`config.mk`:
```
export PLATFORM = asap7
export DESIGN_NAME = rr_grant_scheduler
export DESIGN_NICKNAME = d
export VERILOG_FILES = /design/src/rtl/rr_grant_scheduler_pkg.sv /design/src/rtl/decoder_no_valid.sv /design/src/rtl/rr_grant_scheduler.sv
export SDC_FILE = /design/constraint.sdc
export NUM_CORES = 1
export LEC_CHECK = 0
export BUFFER_PORTS_ARGS = -buffer_cell BUFx2_ASAP7_75t_R
export CAP_MARGIN = 20
export CORE_AREA = 1 1 5.1 5.3
export CORNER = TC
export CTS_CLUSTER_SIZE = 20
export DETAILED_ROUTE_END_ITERATION = 10
export DIE_AREA = 0 0 6.1 6.3
export GPL_TIMING_DRIVEN = 0
export PLACE_DENSITY = 0.65
export SLEW_MARGIN = 40
export SYNTH_ARGS = -nofsm -noshare
export SYNTH_HDL_FRONTEND = slang
export SYNTH_HIERARCHICAL = 1
export SYNTH_MINIMUM_KEEP_SIZE = 0
export SYNTH_SLANG_ARGS = --single-unit
```
`constraint.sdc`:
```
# times in ps, capacitances in fF
create_clock -name clk_i -period 370 [get_ports clk_i]
set_input_delay 55.5 -clock clk_i [delete_from_list [all_inputs] [get_ports clk_i]]
set_output_delay 55.5 -clock clk_i [all_outputs]
set_load 2 [all_outputs]
```
`src/rtl/rr_grant_scheduler_pkg.sv`:
```
// Shared constants and helpers for the round-robin grant scheduler.
package rr_grant_scheduler_pkg;

    localparam int unsigned RR_DEFAULT_NUM_REQ = 4;

    // Next requester index after idx, wrapping to 0 past num-1.
    function automatic int unsigned rr_next_idx(input int unsigned idx, input int unsigned num);
        return ((idx + 1) >= num) ? 0 : (idx + 1);
    endfunction

endpackage

```
`src/rtl/decoder_no_valid.sv`:
```
// Binary-to-one-hot decoder without an enable; selects >= NUM_WIRE decode to all zero.
module decoder_no_valid #(
    parameter  int unsigned NUM_WIRE = 4,
    localparam int unsigned SEL_W    = (NUM_WIRE > 1) ? $clog2(NUM_WIRE) : 1
) (
    input  logic [SEL_W-1:0]    sel_i,
    output logic [NUM_WIRE-1:0] onehot_o
);

    // One-hot decode of the select index.
    always_comb begin
        onehot_o = '0;
        for (int unsigned i = 0; i < NUM_WIRE; i++) begin
            if (sel_i == SEL_W'(i)) begin
                onehot_o[i] = 1'b1;
            end
        end
    end

endmodule

```
`src/rtl/rr_grant_scheduler.sv`:
```
// Round-robin scheduler sharing one downstream resource between NUM_REQ requesters,
// holding the offered grant stable until the valid/ready handshake completes.
module rr_grant_scheduler
    import rr_grant_scheduler_pkg::*;
#(
    parameter  int unsigned NUM_REQ = RR_DEFAULT_NUM_REQ,
    localparam int unsigned IDX_W   = $clog2(NUM_REQ)
) (
    input  logic               clk_i,
    input  logic               arst_ni,
    input  logic [NUM_REQ-1:0] req_i,
    output logic [NUM_REQ-1:0] gnt_o,
    output logic [IDX_W-1:0]   gnt_idx_o,
    output logic               gnt_valid_o,
    input  logic               gnt_ready_i
);

    typedef enum logic {
        IDLE   = 1'b0,
        LOCKED = 1'b1
    } state_t;

    // Requester count at one extra bit, so ptr+offset never overflows before wrapping.
    localparam logic [IDX_W:0] NUM_REQ_X = (IDX_W+1)'(NUM_REQ);

    state_t             state_q;
    logic [IDX_W-1:0]   ptr_q;
    logic [IDX_W-1:0]   locked_idx_q;
    logic [IDX_W-1:0]   sel_idx;
    logic               sel_valid;
    logic [NUM_REQ-1:0] dec_onehot;

    // Reject degenerate configurations at elaboration.
    if (NUM_REQ < 2) begin : g_bad_num_req
        $fatal(1, "rr_grant_scheduler: NUM_REQ must be >= 2");
    end

    // Rotating priority search: first requesting index at or after ptr, wrapping.
    always_comb begin
        logic [IDX_W:0] cand;
        sel_idx   = '0;
        sel_valid = 1'b0;
        cand      = '0;
        for (int unsigned off = 0; off < NUM_REQ; off++) begin
            cand = {1'b0, ptr_q} + (IDX_W+1)'(off);
            if (cand >= NUM_REQ_X) begin
                cand = cand - NUM_REQ_X;
            end
            if (!sel_valid && req_i[cand[IDX_W-1:0]]) begin
                sel_valid = 1'b1;
                sel_idx   = cand[IDX_W-1:0];
            end
        end
    end

    // Grant offer: held index while locked, live arbitration while idle, silent in reset.
    always_comb begin
        gnt_valid_o = 1'b0;
        gnt_idx_o   = '0;
        if (state_q == LOCKED) begin
            gnt_valid_o = 1'b1;
            gnt_idx_o   = locked_idx_q;
        end else if (sel_valid && arst_ni) begin
            gnt_valid_o = 1'b1;
            gnt_idx_o   = sel_idx;
        end
    end

    decoder_no_valid #(
        .NUM_WIRE (NUM_REQ)
    ) u_dec (
        .sel_i    (gnt_idx_o),
        .onehot_o (dec_onehot)
    );

    assign gnt_o = dec_onehot & {NUM_REQ{gnt_valid_o}};

    // Handshake FSM: advance the pointer past each accepted grant, lock under backpressure.
    always_ff @(posedge clk_i or negedge arst_ni) begin
        if (!arst_ni) begin
            state_q      <= IDLE;
            ptr_q        <= '0;
            locked_idx_q <= '0;
        end else begin
            case (state_q)
                IDLE: begin
                    if (sel_valid) begin
                        if (gnt_ready_i) begin
                            ptr_q <= IDX_W'(rr_next_idx(32'(sel_idx), NUM_REQ));
                        end else begin
                            locked_idx_q <= sel_idx;
                            state_q      <= LOCKED;
                        end
                    end
                end
                LOCKED: begin
                    if (gnt_ready_i) begin
                        ptr_q   <= IDX_W'(rr_next_idx(32'(locked_idx_q), NUM_REQ));
                        state_q <= IDLE;
                    end
                end
                default: begin
                    state_q <= IDLE;
                end
            endcase
        end
    end

endmodule
```
# Word-level counts from Yosys, hierarchy flattened

Cells that the tools add are included.

Bitwise logic cells: 3
Order comparisons: 10
Multiplexer cells: 37
Reductions and logical operators: 10
$add $sub $neg: 9
Equality and inequality tests: 6

Operators with widths:

| kind                                                               | count |
|---|---|
| two-way mux 2 bit                                                  | 15 |
| two-way mux 1 bit                                                  | 16 |
| greater-or-equal comparator 3 bit (second input constant)          | 5 |
| < comparator 2 x 3 -> 1 bit (second input constant)                | 4 |
| adder 2 x 1 -> 3 bit (second input constant)                       | 3 |
| binary-select mux 1 bit (select 2 bit)                             | 4 |
| subtractor 2 x 1 -> 2 bit (second input constant)                  | 4 |
| adder 2 x 2 -> 3 bit (second input constant)                       | 2 |
| != test 2 bit (second input constant)                              | 3 |
| AND reduction 3 bit                                                | 2 |
| bitwise AND 4 bit                                                  | 1 |
| equality test 2 bit (second input constant)                        | 2 |
| logical AND 1 bit                                                  | 4 |
| one-hot mux 2 bit (2 select lines)                                 | 1 |
| greater-or-equal comparator 2 x 3 -> 1 bit (second input constant) | 1 |
| logical NOT 1 bit                                                  | 3 |
| equality test 2 x 1 -> 1 bit (second input constant)               | 1 |
| logical NOT 2 bit                                                  | 1 |
| NOT 1 bit                                                          | 2 |
| one-hot mux 1 bit (2 select lines)                                 | 1 |

Bits of input ports: 7
Register bits after elaboration: 5
Word-level logic and storage cells: 78
Output and inout port bits: 7

# Logic depth before layout (Yosys ltp)

Gate-level depths: netlist of run 1.

Word-level depth: 20
Gate-level depth with buffers: 7
Mapped depth without buffers: 7

# By module

Netlist of run 1, hierarchy kept.

By module, submodules not included:

| module             | cells each | instances | area each (µm²) | seq. area each (µm²) |
|---|---|---|---|---|
| rr_grant_scheduler | 49         | 1         | 6.080           | 1.895 |
| decoder_no_valid   | 5          | 1         | 0.467           | 0.000 |

# Least setup slack after synthesis of run 1

No wires, ideal clock.

Kind: in2out
From: input req_i[2]
To: output gnt_o[3]
Path buffers: 1
Arrival: 250.5 ps
Required time: 314.5 ps
Setup slack: 64.0 ps
Stages: 6
Cell sequence: OR4x2 AO21x1 BUFx6f OA211x2 AND2x2 AND2x2

Elaborated cells on any way between the ends: 30
Those cells by class: eq/ne (1); mux (21); bitwise (1); reduce/logical (7)

RTL lines:

| item                                    | line                     | source |
|---|---|---|
| from (decl)                             | rr_grant_scheduler.sv:11 | `input logic [NUM_REQ-1:0] req_i,` |
| binary-select mux 1 bit (select 2 bit)  | rr_grant_scheduler.sv:49 | `if (!sel_valid && req_i[cand[IDX_W-1:0]]) begin` |
| two-way mux 1 bit (not written as such) | rr_grant_scheduler.sv:49 |  |
| two-way mux 1 bit                       | rr_grant_scheduler.sv:49 |  |
| logical NOT 1 bit                       | rr_grant_scheduler.sv:49 |  |
| logical AND 1 bit                       | rr_grant_scheduler.sv:49 |  |
| two-way mux 1 bit                       | rr_grant_scheduler.sv:49 |  |
| logical NOT 1 bit                       | rr_grant_scheduler.sv:49 |  |
| logical AND 1 bit                       | rr_grant_scheduler.sv:49 |  |
| two-way mux 1 bit                       | rr_grant_scheduler.sv:49 |  |
| logical NOT 1 bit                       | rr_grant_scheduler.sv:49 |  |
| logical AND 1 bit                       | rr_grant_scheduler.sv:49 |  |
| two-way mux 1 bit *                     | rr_grant_scheduler.sv:49 |  |
| logical AND 1 bit *                     | rr_grant_scheduler.sv:63 | `end else if (sel_valid && arst_ni) begin` |
| two-way mux 1 bit *                     | rr_grant_scheduler.sv:63 |  |
| two-way mux 1 bit *                     | rr_grant_scheduler.sv:60 | `if (state_q == LOCKED) begin` |
| via gnt_valid_o                         | rr_grant_scheduler.sv:14 | `output logic gnt_valid_o,` |
| bitwise AND 4 bit *                     | rr_grant_scheduler.sv:76 | `assign gnt_o = dec_onehot & {NUM_REQ{gnt_valid_o}};` |
| to (decl)                               | rr_grant_scheduler.sv:12 | `output logic [NUM_REQ-1:0] gnt_o,` |

The timed path passes the listed nets; every way through them passes the cells marked *. The select of a mux whose other input is x is not followed.

# Worst setup path after layout of run 1

From: register ptr_q[1]
To: output gnt_o[3]

Longest elaborated chain between the ends: 20
Elaborated cells on any way between the ends: 45
Those cells by class: add/sub (7); order compare (4); eq/ne (1); mux (25); bitwise (1); reduce/logical (7)

Ends and longest elaborated chain:

| item                                                                          | line                     | source |
|---|---|---|
| from (decl)                                                                   | rr_grant_scheduler.sv:27 | `logic [IDX_W-1:0] ptr_q;` |
| from (signal assigned)                                                        | rr_grant_scheduler.sv:89 | `ptr_q <= IDX_W'(rr_next_idx(32'(sel_idx), NUM_REQ));` |
| from (signal assigned)                                                        | rr_grant_scheduler.sv:98 | `ptr_q <= IDX_W'(rr_next_idx(32'(locked_idx_q), NUM_REQ));` |
| parallel branches: the longest is 15 deep, another holds adder 2 x 1 -> 3 bit | --                       |  |
| two-way mux 2 bit *                                                           | rr_grant_scheduler.sv:63 |  |
| two-way mux 2 bit *                                                           | rr_grant_scheduler.sv:60 |  |
| equality test 2 bit *                                                         | decoder_no_valid.sv:14   | `if (sel_i == SEL_W'(i)) begin` |
| two-way mux 1 bit *                                                           | decoder_no_valid.sv:14   |  |
| via dec_onehot[3]                                                             | rr_grant_scheduler.sv:31 | `logic [NUM_REQ-1:0] dec_onehot;` |
| bitwise AND 4 bit *                                                           | rr_grant_scheduler.sv:76 |  |

Mark *: on every way through the listed nets, which the timed path passes. The select of a mux whose other input is x is not followed.

==> results_dict.tcl, run 1 <==
set metrics [dict create \
    fin_skew_ps 1.38 \
    ys_warn_count 33 \
    rows 15 \
    setup_slack_ps 13.0 \
    max_freq_mhz 2800 \
    yosysTopAreaCell "DFFASRHQNx1" \
    setup_viol 0 \
    grtUsageTotal_pct 3.97 \
    grt_pass1_wl_um 198 \
    critPathMaxStageDelay_ps 77 \
    synth_simple_gate_area_share_pct 28.1 \
    avgViaCountPerCell 4.91 \
    crit_cells 7 \
    cts_setup_buffers 0 \
    yosys.area_share.xor_xnor_pct 4.90 \
    synth_seq_area_share_pct 29.0 \
    cts_tree "built" \
    period_needed_ps 357 \
    pre_cts_slack_ps 21.2 \
    p_seq_share_pct 29.7 \
    gr-total-overflow 0 \
    cpLargestDelayFamily "compound AO/OA/AOI/OAI gates" \
    seq_area_um2 1.90 \
    crit_required_ps 315 \
    tns_ps 0 \
    path_buf_inv 2 \
    ant_nets 0 \
    wl_m3_um 54 \
    run_status "finished, final reports clean" \
    initialDrtViolationCount 4 \
    synthTopCellsByArea "DFFASRHQNx1 (29%), AND2x2 (8.0%), AO21x1 (6.7%)" \
    die_area_um2 38.4 \
    dp_hpwl_um 96.1 \
    drc 0 \
    synth_compound_gate_area_share_pct 29.4 \
    yosys.area_share.adder_pct 0 \
    finalCritPeriodShare_pct 96.5 \
    drive_gt1_share_pct 49.3 \
    hold_viol 0 \
    postCtsHoldBufs 0 \
    criticalPathCategory "reg -> out" \
    syn_inst 54 \
    clock-sinks 5 \
    end_kind "output port" \
    ys_ff_latch 5 \
    pwr-share-comb_pct 50.1 \
    power_leakage_nw 5.94 \
    die_w_um 6.10 \
    clk_path_buf_depth 2 \
    drv_cap 0 \
    min_path_type "in -> async" \
    pwr-share-clk_pct 20.3 \
    grt_max_degree 9 \
    r2r_start "ptr_q[1]" \
    gp_congestion 0.459 \
    reg2reg_depth 5 \
    routed_wl_um 108 \
    antenna_cells 0 \
    rrSetupSlack_ps 139 \
    yosys.area.top_type_share_pct 29.0 \
    htreeDepth 1 \
    internal-power_w 0.0000530 \
    drv_slew 0 \
    cts_root_buf "BUFx2" \
    dr.pass1.iters 2 \
    rsz0062_at_grt "false" \
    swShare_pct 36.3 \
    wl_m4_um 9 \
    slew_headroom_pct 82.5 \
    path_cells "INVx1, AOI21x1, OA211x2, OA211x2, AND2x2, AND2x2, BUFx2" \
    cellPowerDensity_nw_per_um2 9430 \
    wirelength_m2_um 38 \
    worstPathArrival_ps 302 \
    fillers 118 \
    pin_count 14 \
    crit_slowest_cell "DFFASRHQNx1" \
    ctsResizeCount 0 \
    syn_avg_cell_area_um2 0.121 \
    io_buffers 13 \
    fin_nets 83 \
    clk_latency_ps 35 \
    synth_comb_area_leader "compound AO/OA/AOI/OAI gates" \
    crit_fanout 6 \
    rr_endpoint "ptr_q[1]" \
    syn2layout_area_growth_pct 35.0 \
    yosysUniqueCellTypes 21 \
    p_switching_w 0.0000303 \
    grt_pass1_vias 509 \
    netlist_area_um2 6.55 \
    multiInputGateArea_um2 4.08 \
    initial_core_util_pct 39.9 \
    wire_per_inst_um 1.03 \
    die_y_um 6.30 \
    vias 516 \
    cts_inserted_buffers 3 \
    clk_pin_slew_worst_paths_ps 11 \
    core_um2 16.4 \
    max-vdd-ir-drop_mv 1.80 \
    worstMarginPinSlew_ps 56.1 \
    cp-start-kind "flop" \
]
## power by group through the flow
stage	sequential [W]	combinational, W	clock (W)
after global routing	0.0000252	0.0000439	0.0000175
after floorplan	0.0000245	0.0000336	0
final	0.0000247	0.0000417	0.0000169
after global placement	0.0000250	0.0000418	0
after CTS	0.0000248	0.0000421	0.0000170
after detailed placement	0.0000251	0.0000420	0
## worst register-to-register path: stages (launching register included)
cell and delay, ps:
DFFASRHQNx1 77, AND2x2 33, AOI21x1 12, OA211x2 34
XNOR2x2 39, AOI221x1 16
## how the worst max path moves through the flow
stage / start / end / slack, ps
after floorplan: req_i[2] / gnt_o[3] / 64
after detailed placement: req_i[2] / gnt_o[3] / 21
after global placement: req_i[2] / gnt_o[3] / 21
after global routing: ptr_q[1] / gnt_o[3] / 3
final: ptr_q[1] / gnt_o[3] / 13
after CTS: ptr_q[1] / gnt_o[3] / 11
## logic make-up (layout without fill, tap and decap cells)
kind of cell    Yosys count  count (layout)
other cells               1               5
xor+xnor                  2               2
flops                     5               5
buf+inv                   9              26
simple gates             20              20
compound gates           17              17
## routing by layer
metal | vias up | track usage [%] | share of wire, %
M7 | - | 0 | 0
M2 | 267 | 8.13 | 35
M5 | 0 | 2.39 | 5.6
M3 | 19 | 7.57 | 50
M6 | 0 | 0 | 0
M1 | 219 | - | -
M4 | 11 | 1.38 | 8.3
## state kept, by name (all words and copies together) (netlist names)
name / count
locked_idx_q: 2
state_q: 1
ptr_q: 2
## cells in the mapped netlist
master	n
TIEHIx1	1
DFFASRHQNx1	5
NAND2x1	3
AO21x1	5
AOI221x1	1
OAI21x1	2
XNOR2x2	2
INVx2	2
AO22x1	1
OA22x2	1
OA211x2	3
OR3x1	1
INVx1	6
AOI21x1	1
NOR2x1	4
AND2x2	6
OA21x2	3
OR4x2	1
BUFx6f	1
AND2x4	1
AND3x1	4
## cell type report
class,count,area share (%)
timing repair buffer,13,10.7
tie,5,2.48
buffer,1,1.65
sequential,5,21.5
clock buffer,4,3.30
tap,30,9.90
multi-input combinational,39,46.2
inverter,8,4.29
## cells in the final DEF (no fill, tap or decap)
| cell type | n |
|---|---|
| AND2x2 | 6 |
| AND2x4 | 1 |
| AND3x1 | 4 |
| AO21x1 | 5 |
| AO22x1 | 1 |
| AOI21x1 | 1 |
| AOI221x1 | 1 |
| BUFx2 | 17 |
| BUFx6f | 1 |
| DFFASRHQNx1 | 5 |
| INVx1 | 6 |
| INVx2 | 2 |
| NAND2x1 | 3 |
| NOR2x1 | 4 |
| OA211x2 | 3 |
| OA21x2 | 3 |
| OA22x2 | 1 |
| OAI21x1 | 2 |
| OR3x1 | 1 |
| OR4x2 | 1 |
| TIEHIx1 | 5 |
| XNOR2x2 | 2 |
## through the flow
step / hold WS (ps) / total power, W / instance area (um2) / std cells / utilization (%)
floorplan: 34.3 / 0.0000580 / 6.72 / 58 / -
global placement: 53.7 / 0.0000668 / 8.54 / 101 / 52.1
detailed placement: 53.9 / 0.0000670 / 8.54 / 101 / 52.1
CTS: 15.9 / 0.0000839 / 8.84 / 105 / 53.9
global route: 15.4 / 0.0000866 / 8.84 / 105 / 53.9
finish: 15.7 / 0.0000833 / 8.84 / 105 / 53.9
No activity file was read; power rests on OpenSTA's default activity.
==> inputs of run 2 (changes only) <==
--- a/config.mk
+++ b/config.mk
@@ -5,7 +5,7 @@
 export SDC_FILE = /design/constraint.sdc
 export NUM_CORES = 1
 export LEC_CHECK = 0
-export BUFFER_PORTS_ARGS = -buffer_cell BUFx2_ASAP7_75t_R
+export BUFFER_PORTS_ARGS = -buffer_cell BUFx4_ASAP7_75t_R
 export CAP_MARGIN = 20
 export CORE_AREA = 1 1 5.1 5.3
 export CORNER = TC
==> run 2 against run 1 <==
Clock power is essentially flat. Die area did not move. Sequential cell count unchanged. Clock skew is 0.056 ps higher. Clock-buffer cell count did not move. Critical path type unchanged.
==> results_dict.tcl, run 2 (synthesis gave the netlist of run 1 again) <==
set metrics [dict create \
    run_status "finished, final reports clean" \
    slew_headroom_pct 81.3 \
    grt_pass1_wl_um 194 \
    die_w_um 6.10 \
    finalCritPeriodShare_pct 97.3 \
    die_area_um2 38.4 \
    initial_core_util_pct 39.9 \
    critPathLaunch "ptr_q[1]" \
    pin_count 14 \
    grtUsageTotal_pct 4.10 \
    dr.pass1.iters 2 \
    tns_ps 0 \
    swShare_pct 35.0 \
    power_w 0.0000918 \
    grt_max_degree 9 \
    io_buffers 13 \
    fin_skew_ps 1.43 \
    dp_hpwl_um 101 \
    routed_wl_um 122 \
    clk_latency_ps 35 \
    rows 15 \
    avgViaCountPerCell 5.08 \
    crit_required_ps 315 \
    cts_inserted_buffers 3 \
    grt_pass1_vias 497 \
    gr-total-overflow 0 \
    clock-sinks 5 \
    worstMarginPinSlew_ps 59.9 \
    clk_path_buf_depth 2 \
    multiInputGateArea_um2 4.08 \
    p_switching_w 0.0000321 \
    p_seq_share_pct 27.2 \
    pwr-share-comb_pct 54.3 \
    layout_common_cells "BUFx4 (13), AND2x2 (6)" \
    drive_gt1_share_pct 52.6 \
    wire_per_inst_um 1.13 \
    drv_slew 0 \
    fillers 95 \
    postCtsHoldBufs 0 \
    rsz0062_at_grt "false" \
    initialDrtViolationCount 5 \
    min_path_type "in -> async" \
    criticalPathCategory "reg -> out" \
    core_um2 16.4 \
    cts_root_buf "BUFx2" \
    cp-start-kind "flop" \
    drc 0 \
    htreeDepth 1 \
    worstPathArrival_ps 305 \
    layout_commonest_cell "BUFx4" \
    power_leakage_nw 7.05 \
    max_freq_mhz 2780 \
    die_y_um 6.30 \
    reg_top3 "locked_idx_q: 2 flops, ptr_q: 2 flops, state_q: 1 flops" \
    crit_fanout 6 \
    pwr-share-clk_pct 18.5 \
    period_needed_ps 360 \
    clk_pin_slew_worst_paths_ps 11 \
    end_kind "output port" \
    r2r_start "ptr_q[1]" \
    syn2layout_area_growth_pct 45.0 \
    internal-power_w 0.0000596 \
    antenna_cells 0 \
    max-vdd-ir-drop_mv 1.75 \
    vias 549 \
    ant_nets 0 \
    setup_viol 0 \
    cts_tree "built" \
    gp_congestion 0.465 \
    hold_viol 0 \
    seq_area_um2 1.90 \
    drv_cap 0 \
    fin_nets 86 \
    cellPowerDensity_nw_per_um2 9670 \
]
[run 2: cell types whose count changed in the layout (fill, tap and decap cells not counted)]
cell,before,now
BUFx4,0,13
BUFx2,17,4
BUFx3,0,3
INVx2,2,3
INVx1,6,5
[run 2: area by class of cell]
| type | instances | share of cell area (%) |
|---|---|---|
| Clock buffer | 4 | 3.07 |
| Tap cell | 30 | 9.22 |
| Buffer | 1 | 1.54 |
| Tie cell | 5 | 2.30 |
| Sequential cell | 5 | 20.0 |
| Multi-Input combinational cell | 39 | 43.0 |
| Inverter | 8 | 4.15 |
| Timing Repair Buffer | 16 | 16.7 |
[run 2: routing by layer]
metal / GRT usage, % / vias up / routed length [um]
M4: 1.26 / 11 / 11
M6: 0 / 0 / 0
M3: 7.32 / 29 / 58
M7: 0 / - / 0
M5: 3.59 / 0 / 9
M2: 8.14 / 284 / 44
M1: - / 225 / -
[run 2: what timing repair did]
item / in CTS / in global routing
setup buffers: 0 / 3
endpoints found under the setup margin: 0 / 2
gates resized for setup: 0 / 1
[run 2: path summary, 6_finish.rpt]
check,end,slack (ps),depth (start not counted)
min,locked_idx_q[1],17,1
min in group clk_i,state_q,54,3
min reg2reg,ptr_q[0],75,2
max,gnt_o[1],10,7
max reg2reg,ptr_q[1],124,6
max in group asynchronous,ptr_q[0],338,1
[run 2: power groups by stage]
stage	sequential (W)	combinational (W)	clock, W
floorplan	0.0000245	0.0000336	0
global placement	0.0000250	0.0000448	0
detailed placement	0.0000250	0.0000451	0
CTS	0.0000248	0.0000453	0.0000170
global route	0.0000253	0.0000520	0.0000177
finish	0.0000249	0.0000498	0.0000170
[run 2: worst max-delay path: stages (launching register included)]
cell and delay (ps):
DFFASRHQNx1 79, OA211x2 44, OA22x2 29, AO22x1 39, INVx2 15, AND2x4 20, AND2x2 18, BUFx4 24
[run 2: per-stage QoR]
step / utilization (%) / cell area (um2) / hold WS [ps] / instances / worst slack (ps)
detailed placement: 54.4 / 8.92 / 56.3 / 101 / 13.2
global placement: 54.4 / 8.92 / 56.2 / 101 / 13.0
global route: 57.9 / 9.49 / 16.0 / 108 / 1.17
floorplan: - / 6.72 / 34.3 / 58 / 64.0
CTS: 56.2 / 9.21 / 17.5 / 105 / 5.98
finish: 57.9 / 9.49 / 17.1 / 108 / 9.95
